$ cat config.mk
export PLATFORM = asap7
export DESIGN_NAME = issue_scoreboard
export DESIGN_NICKNAME = d
export VERILOG_FILES = /design/src/rtl/issue_scoreboard.sv
export SDC_FILE = /design/constraint.sdc
export NUM_CORES = 1
export LEC_CHECK = 0
export BUFFER_PORTS_ARGS = -buffer_cell BUFx3_ASAP7_75t_R
export CORE_AREA = 1.5 1.5 20.1 20.3
export CORNER = BC
export DETAILED_ROUTE_END_ITERATION = 6
export DIE_AREA = 0 0 21.6 21.8
export PLACE_DENSITY = 0.56
export SLEW_MARGIN = 20
export SYNTH_ARGS = -nofsm -noshare
export SYNTH_HDL_FRONTEND = slang
export SYNTH_SLANG_ARGS = --single-unit
$ cat constraint.sdc
# times in ps, capacitances in fF
create_clock -name clk_i -period 685 [get_ports clk_i]
set_input_delay 137 -clock clk_i [delete_from_list [all_inputs] [get_ports clk_i]]
set_output_delay 137 -clock clk_i [all_outputs]
set_load 0.5 [all_outputs]
$ cat src/rtl/issue_scoreboard.sv
// Issue scoreboard: gates decoded instructions into execute. Per-register
// pending-write counters detect RAW hazards and saturated destinations.
// Also keeps hazard-stall statistics and a sticky retirement-error flag.
module issue_scoreboard #(
  parameter int unsigned NUM_REGS    = 32,
  parameter int unsigned CNT_W       = 2,
  parameter int unsigned STALL_CNT_W = 32
) (
  input  logic                   clk_i,
  input  logic                   rstn_i,
  input  logic                   flush_i,
  input  logic                   dec_valid_i,
  output logic                   dec_ready_o,
  input  logic [4:0]             dec_rs1_i,
  input  logic [4:0]             dec_rs2_i,
  input  logic [4:0]             dec_rd_i,
  input  logic                   dec_use_rs1_i,
  input  logic                   dec_use_rs2_i,
  input  logic                   dec_we_i,
  output logic                   ex_valid_o,
  input  logic                   ex_ready_i,
  input  logic                   wb_valid_i,
  input  logic [4:0]             wb_rd_i,
  output logic                   stall_o,
  output logic                   busy_o,
  output logic [STALL_CNT_W-1:0] stall_cnt_o,
  output logic                   sb_err_o
);

  localparam int unsigned AW = 5;
  localparam logic [CNT_W-1:0] CntMax = '1;
  localparam logic [STALL_CNT_W-1:0] StallMax = '1;

  logic [CNT_W-1:0]       pend_q [NUM_REGS];
  logic [CNT_W-1:0]       pend_d [NUM_REGS];
  logic [STALL_CNT_W-1:0] stall_cnt_q, stall_cnt_d;
  logic                   sb_err_q, sb_err_d;

  logic raw, waw_full, hazard, issue;

  // x0 and out-of-range addresses always read as "nothing pending".
  function automatic logic [CNT_W-1:0] pend_of(input logic [AW-1:0] addr);
    logic [CNT_W-1:0] val;
    val = '0;
    for (int unsigned r = 1; r < NUM_REGS; r++) begin
      if (addr == AW'(r)) val = pend_q[r];
    end
    return val;
  endfunction

  // Hazard detection and handshake, from registered counters only.
  always_comb begin
    raw      = (dec_use_rs1_i && (pend_of(dec_rs1_i) != '0)) ||
               (dec_use_rs2_i && (pend_of(dec_rs2_i) != '0));
    waw_full = dec_we_i && (dec_rd_i != '0) && (pend_of(dec_rd_i) == CntMax);
    hazard   = dec_valid_i && (raw || waw_full);
    ex_valid_o  = dec_valid_i && !hazard && !flush_i;
    dec_ready_o = ex_ready_i && !hazard && !flush_i;
    stall_o     = hazard && !flush_i;
    issue       = ex_valid_o && ex_ready_i;
  end

  // Next-state counters: issue increments, retirement decrements, flush clears.
  always_comb begin
    logic inc, dec;
    for (int unsigned r = 0; r < NUM_REGS; r++) begin
      pend_d[r] = pend_q[r];
      inc = issue && dec_we_i && (dec_rd_i == AW'(r)) && (r != 0);
      dec = wb_valid_i && (wb_rd_i == AW'(r)) && (r != 0) && (pend_q[r] != '0);
      if (inc && !dec) begin
        pend_d[r] = pend_q[r] + 1'b1;
      end else if (dec && !inc) begin
        pend_d[r] = pend_q[r] - 1'b1;
      end
      if (flush_i || (r == 0)) pend_d[r] = '0;
    end
  end

  // Statistics and sticky error next-state.
  always_comb begin
    stall_cnt_d = stall_cnt_q;
    if (stall_o && (stall_cnt_q != StallMax)) stall_cnt_d = stall_cnt_q + 1'b1;
    sb_err_d = sb_err_q;
    if (wb_valid_i && (wb_rd_i != '0) && (pend_of(wb_rd_i) == '0)) sb_err_d = 1'b1;
  end

  // Scoreboard state registers.
  always_ff @(posedge clk_i or negedge rstn_i) begin
    if (!rstn_i) begin
      for (int unsigned r = 0; r < NUM_REGS; r++) pend_q[r] <= '0;
      stall_cnt_q <= '0;
      sb_err_q    <= 1'b0;
    end else begin
      for (int unsigned r = 0; r < NUM_REGS; r++) pend_q[r] <= pend_d[r];
      stall_cnt_q <= stall_cnt_d;
      sb_err_q    <= sb_err_d;
    end
  end

  // Busy view derived from registered counters.
  always_comb begin
    busy_o = 1'b0;
    for (int unsigned r = 1; r < NUM_REGS; r++) begin
      if (pend_q[r] != '0) busy_o = 1'b1;
    end
  end

  assign stall_cnt_o = stall_cnt_q;
  assign sb_err_o    = sb_err_q;

endmodule

Word-level counts from Yosys, hierarchy flattened
Index checks and enable logic that the tools add are counted.
{ "totals": {"regBits": 95, "latch_bits": 0, "mem_bits_rw": 0, "rom_bits": 0, "input_bits": 29, "out_inout_bits": 37, "wordCells": 773, "n_memories": 0} }
{ "op_classes": {"add_sub_neg": 63, "n_mul": 0, "n_div": 0, "n_lt_le_gt_ge": 0, "n_eq_ne": 126, "shifts": 0, "mux": 248, "bitwise_logic": 0, "reduce_logical": 303} }
{ "op_table": {"columns": ["cell", "n"], "rows": [
  ["$mux W2", 217],
  ["$eq A5 B5 Y1 const B", 64],
  ["$logic_and A1 B1 Y1", 170],
  ["$eq A5 B4 Y1 const B", 32],
  ["$reduce_bool A3 Y1", 31],
  ["$eq A5 B3 Y1 const B", 16],
  ["$reduce_bool A2 Y1", 33],
  ["$logic_not A1 Y1", 64],
  ["$add A2 B1 Y2 const B", 31],
  ["$sub A2 B1 Y2 const B", 31],
  ["$eq A5 B2 Y1 const B", 8],
  ["$add A32 B1 Y32 const B", 1],
  ["$ne A32 B32 Y1 const B", 1],
  ["$mux W1", 31],
  ["$eq A5 B1 Y1 const B", 4],
  ["$reduce_bool A5 Y1", 2],
  ["$eq A2 B2 Y1 const B", 1],
  ["$logic_not A2 Y1", 1],
  ["$logic_or A1 B1 Y1", 2]
]} }

Logic depth before layout (Yosys ltp)
{ "depth": {"ltp_word": 48, "mapped_depth": 15, "ltp_nobuf": 12} }

Worst setup path after synthesis
No wires, ideal clock.
{ "synth_timing": {"path_kind": "input to output", "from": "input dec_rd_i[2]", "to": "output stall_o", "arrival_ps": 369.8, "t_required_ps": 548.0, "path_slack_ps": 178.2, "path_stages": 12, "n_path_buf": 2, "cell_sequence": "BUFx6f OR2x6 OR5x1 OA211x2 OA211x2 AO32x1 AO21x1 AO21x1 OA21x2 NAND2x1 BUFx2 AND2x2"} }
{ "synth_between": {"elab_chain_len": 37, "elab_cells_between_ends": 69, "cone_classes": "32 x eq/ne; 31 x mux; 6 x reduce/logical"} }
{ "synth_lines": {"columns": ["item", "line", "rtl"], "rows": [
  ["start, declared", "16", "input logic [4:0] dec_rd_i,"],
  ["$eq A5 B1 Y1", "46", "if (addr == AW'(r)) val = pend_q[r];"],
  ["$mux W2 (31 in series)", "46", null],
  ["$eq A2 B2 Y1", "55", "waw_full = dec_we_i && (dec_rd_i != '0) && (pend_of(dec_rd_i) == CntMax);"],
  ["$logic_and A1 B1 Y1 *", "55", null],
  ["$logic_or A1 B1 Y1 *", "56", "hazard = dec_valid_i && (raw || waw_full);"],
  ["$logic_and A1 B1 Y1 *", "56", null],
  ["$logic_and A1 B1 Y1 *", "59", "stall_o = hazard && !flush_i;"],
  ["end, declared", "24", "output logic stall_o,"]
]} }
Mark *: on every way between the ends. The rest lies on a longest branch, timed or not.

Final worst setup path
{ "layout_timing": {"from": "input dec_rd_i[3]", "to": "output stall_o"} }
Same word-level chain as after synthesis.

==> flow_results.xml <==
<?xml version="1.0" encoding="UTF-8"?>
<metrics>
  <group name="sta">
    <metric name="finalHoldViolCount" unit="">0</metric>
    <metric name="max_freq" unit="MHz">1662</metric>
    <metric name="fin_crit" unit="ps">601.9</metric>
    <metric name="final_skew" unit="ps">5.134</metric>
    <metric name="worst-slew-pin-transition" unit="ps">197.1</metric>
    <metric name="setup_viol_count_final" unit="">0</metric>
    <metric name="worst_hold_slack" unit="ps">40.98</metric>
    <metric name="post-route-worst-setup-slack" unit="ps">83.14</metric>
    <metric name="rsz0062_at_grt" unit="">no</metric>
    <metric name="finalMaxSlewViolations" unit="">0</metric>
    <metric name="post-route-period-util" unit="">0.8786</metric>
    <metric name="timing.slew.headroom" unit="">0.3841</metric>
    <metric name="final_total_negative_setup_slack" unit="ps">0</metric>
  </group>
  <group name="floorplanning">
    <metric name="fp.dieArea" unit="um^2">470.9</metric>
    <metric name="start_util" unit="">0.3849</metric>
    <metric name="die_height" unit="um">21.80</metric>
    <metric name="fp.dieW" unit="um">21.60</metric>
    <metric name="placeableCoreArea" unit="um^2">346.1</metric>
    <metric name="placement_rows" unit="">69</metric>
    <metric name="num_io_pins" unit="">66</metric>
  </group>
  <group name="worst_setup_path">
    <metric name="critPathRequiredTime" unit="ps">548</metric>
    <metric name="crit_slowest_cell" unit="">NAND2x1_ASAP7_75t_R</metric>
    <metric name="critical_path_class" unit="">input port to output pin</metric>
    <metric name="timing.critical_path.slowest_cell_delay" unit="ps">51</metric>
    <metric name="timing.critical_path.fanout_max" unit="">21</metric>
    <metric name="critPathCaptureType" unit="">output pin</metric>
    <metric name="critPathBufInv" unit="">3</metric>
    <metric name="worstPathArrival" unit="ps">465</metric>
    <metric name="worst_path_dominant_cell_family" unit="">simple AND/OR/NAND/NOR gates</metric>
    <metric name="crit_path_start_kind" unit="">input port</metric>
    <metric name="worstPathCellList" unit="">BUFx3, INVx1, OR3x1, OA33x2, AND5x1, OA211x2, AO21x1, AO21x1, OA21x2, NAND2x1, AND2x2, BUFx3</metric>
  </group>
  <group name="drt">
    <metric name="firstDrtPassIters" unit="">4</metric>
    <metric name="drc" unit="">0</metric>
    <metric name="totalWireLength" unit="mm">4.280</metric>
    <metric name="first_iter_violations" unit="">405</metric>
    <metric name="routed_via_density" unit="">8.889</metric>
    <metric name="num_vias" unit="">11565</metric>
    <metric name="antenna_left" unit="">0</metric>
    <metric name="routedWlPerCell" unit="um">3.290</metric>
  </group>
  <group name="cts">
    <metric name="inserted_clock_buffers" unit="">9</metric>
    <metric name="cts_setup_buffers" unit="">0</metric>
    <metric name="path_clk_slew" unit="ps">24</metric>
    <metric name="ctsHtreeMaxLevel" unit="">3</metric>
    <metric name="worst_skew_pair.late_latency" unit="ps">53</metric>
    <metric name="cell_at_the_root_of_the_clock_tree" unit="">BUFx4_ASAP7_75t_R</metric>
    <metric name="clock_sinks" unit="">95</metric>
    <metric name="tritoncts" unit="">built</metric>
    <metric name="ctsResizeCount" unit="">0</metric>
    <metric name="cts.hold.buffers_added" unit="">0</metric>
    <metric name="cts.path.max_buffers" unit="">2</metric>
  </group>
  <group name="pwr">
    <metric name="max-vdd-ir-drop" unit="mV">1.199</metric>
    <metric name="power.leakage" unit="nW">83.31</metric>
    <metric name="power.density_cell_area" unit="nW/um^2">2853</metric>
  </group>
  <group name="placement">
    <metric name="detailed_place_hpwl" unit="mm">3.038</metric>
    <metric name="place_ws" unit="ps">93.66</metric>
    <metric name="globalplace.congestion" unit="">0.6615</metric>
    <metric name="port_buffers" unit="">65</metric>
  </group>
  <group name="finish">
    <metric name="final_core_util" unit="">0.4118</metric>
    <metric name="layout.cells.most_common" unit="">OR3x1_ASAP7_75t_R</metric>
    <metric name="highest_count_cells_in_the_layout_ignoring_fill_and_taps" unit="">106 x OR3x1_ASAP7_75t_R, 103 x INVx1_ASAP7_75t_R, 95 x DFFASRHQNx1_ASAP7_75t_R, 95 x TIEHIx1_ASAP7_75t_R, 69 x AO21x1_ASAP7_75t_R</metric>
    <metric name="finalNetCount" unit="">1187</metric>
    <metric name="n_antenna_cell" unit="">0</metric>
    <metric name="share_of_final_layout_standard_cells_stronger_than_drive_strength_1" unit="">0.2984</metric>
    <metric name="area_of_the_multi_input_gates" unit="um^2">85.60</metric>
    <metric name="syn_to_final_growth" unit="%">6.994</metric>
    <metric name="sequential_cell_area" unit="um^2">36.01</metric>
    <metric name="fill_count" unit="">1824</metric>
  </group>
  <group name="synthesis">
    <metric name="async_reset_ff_frac" unit="">1.000</metric>
    <metric name="ys_dominant_reg_cell" unit="">DFFASRHQNx1_ASAP7_75t_R</metric>
    <metric name="yosys_warnings" unit="">1</metric>
    <metric name="seq_area_frac_synth" unit="">0.2704</metric>
    <metric name="netlist_instances" unit="">1075</metric>
    <metric name="yosysTopAreaCellShare" unit="">0.2704</metric>
    <metric name="synth_area_leader_cell" unit="">DFFASRHQNx1_ASAP7_75t_R</metric>
    <metric name="ys_types" unit="">46</metric>
    <metric name="synth.avg_cell_area" unit="um^2">0.1239</metric>
    <metric name="synth.cell_area" unit="um^2">133.2</metric>
    <metric name="ys_ff_latch" unit="">95</metric>
    <metric name="largest_cells_by_area_after_synthesis" unit="">DFFASRHQNx1_ASAP7_75t_R 27%, XNOR2x2_ASAP7_75t_R 7.1%, OR3x1_ASAP7_75t_R 7.0%, AO21x1_ASAP7_75t_R 4.5%, OR4x1_ASAP7_75t_R 4.4%</metric>
  </group>
  <group name="run_status">
    <metric name="outcome" unit="">finished, final reports clean</metric>
  </group>
  <group name="global_routing">
    <metric name="grt_pass1_wl" unit="mm">6.051</metric>
    <metric name="globalRouteOverflowTotal" unit="">0</metric>
    <metric name="grt_max_degree" unit="">56</metric>
    <metric name="globalRouteTotalUtil" unit="">0.1052</metric>
    <metric name="grt_pass1_vias" unit="">9821</metric>
  </group>
  <group name="min_path">
    <metric name="hp-class" unit="">flip-flop to flip-flop</metric>
  </group>
  <group name="run">
    <metric name="drv_cap" unit="">0</metric>
  </group>
</metrics>
metal layers:
metal / track usage / vias to the layer above / wire (um)
M7: 0.002371 / - / 11
M6: 0.0009307 / 8 / 5
M5: 0.02376 / 13 / 131
M4: 0.03114 / 146 / 515
M3: 0.2133 / 1069 / 2072
M2: 0.2416 / 6328 / 1543
M1: - / 4001 / -
layout make-up:
| class | instances | share of cell area |
|---|---|---|
| tap | 138 | 0.02824 |
| clock inverter | 6 | 0.007161 |
| tie | 95 | 0.02916 |
| clock buffer | 10 | 0.008082 |
| timing repair buffer | 67 | 0.04113 |
| sequential | 95 | 0.2527 |
| multi-input combinational | 784 | 0.6006 |
| inverter | 106 | 0.03294 |
per-stage QoR:
| stage | cell area, um^2 | power (W) | instances |
|---|---|---|---|
| after floorplan | 137.3 | 0.0002460 | 1169 |
| after CTS | 142.5 | 0.0004092 | 1301 |
| final | 142.5 | 0.0004066 | 1301 |
| after detailed placement | 140.3 | 0.0002788 | 1285 |
| after global placement | 140.3 | 0.0002791 | 1285 |
| after global routing | 142.5 | 0.0004220 | 1301 |
synthesized netlist by cell type, types with 16 or more instances:
master	count
AND2x2_ASAP7_75t_R	57
AND3x1_ASAP7_75t_R	49
AND4x1_ASAP7_75t_R	30
AND5x1_ASAP7_75t_R	20
AO21x1_ASAP7_75t_R	69
AOI221x1_ASAP7_75t_R	16
BUFx2_ASAP7_75t_R	78
DFFASRHQNx1_ASAP7_75t_R	95
INVx1_ASAP7_75t_R	103
NAND2x1_ASAP7_75t_R	47
NOR2x1_ASAP7_75t_R	43
OA211x2_ASAP7_75t_R	28
OA21x2_ASAP7_75t_R	28
OA33x2_ASAP7_75t_R	16
OR2x2_ASAP7_75t_R	27
OR3x1_ASAP7_75t_R	106
OR4x1_ASAP7_75t_R	57
OR5x1_ASAP7_75t_R	29
XNOR2x2_ASAP7_75t_R	59
registers in the layout, indices dropped and copies added (netlist names):
signal and cells:
pend_q 62, sb_err_o 1, stall_cnt_o 32
cells by family after synthesis:
logic type                count (synthesis)  synth area share
and+or+nand+nor                         476            0.3368
AOI/OAI and AO/OA                       229            0.2102
buffers and inverters                   195           0.08669
DFF                                      95            0.2704
xor gates and xnor gates                 79           0.09567
other                                     1         0.0003284
power breakdown:
| group | switching, W | total (W) | leakage [nW] | internal [W] |
|---|---|---|---|---|
| sequential | 0.0000114 | 0.000156 | 9.99 | 0.000144 |
| clock | 0.0000823 | 0.000131 | 1.38 | 0.0000486 |
| combinational | 0.0000705 | 0.000120 | 71.9 | 0.0000495 |
| total | 0.000164 | 0.000407 | 83.3 | 0.000242 |
path summary, 6_finish.rpt:
kind,endpoint,slack (ps),from,cells after the start
worst max-delay path,stall_o,83,dec_rd_i[3],12
worst min-delay path,stall_cnt_o[31]$_DFFE_PN0P_,41,stall_cnt_o[31]$_DFFE_PN0P_,1
worst max register to register,pend_q[35]$_DFFE_PN0P_,280,pend_q[43]$_DFFE_PN0P_,11
worst min register to register,stall_cnt_o[31]$_DFFE_PN0P_,41,stall_cnt_o[31]$_DFFE_PN0P_,1
max in group asynchronous,pend_q[21]$_DFFE_PN0P_,484,rstn_i,2
min in group asynchronous,stall_cnt_o[17]$_DFFE_PN0P_,85,rstn_i,1
(Power assumes the default switching activity.)
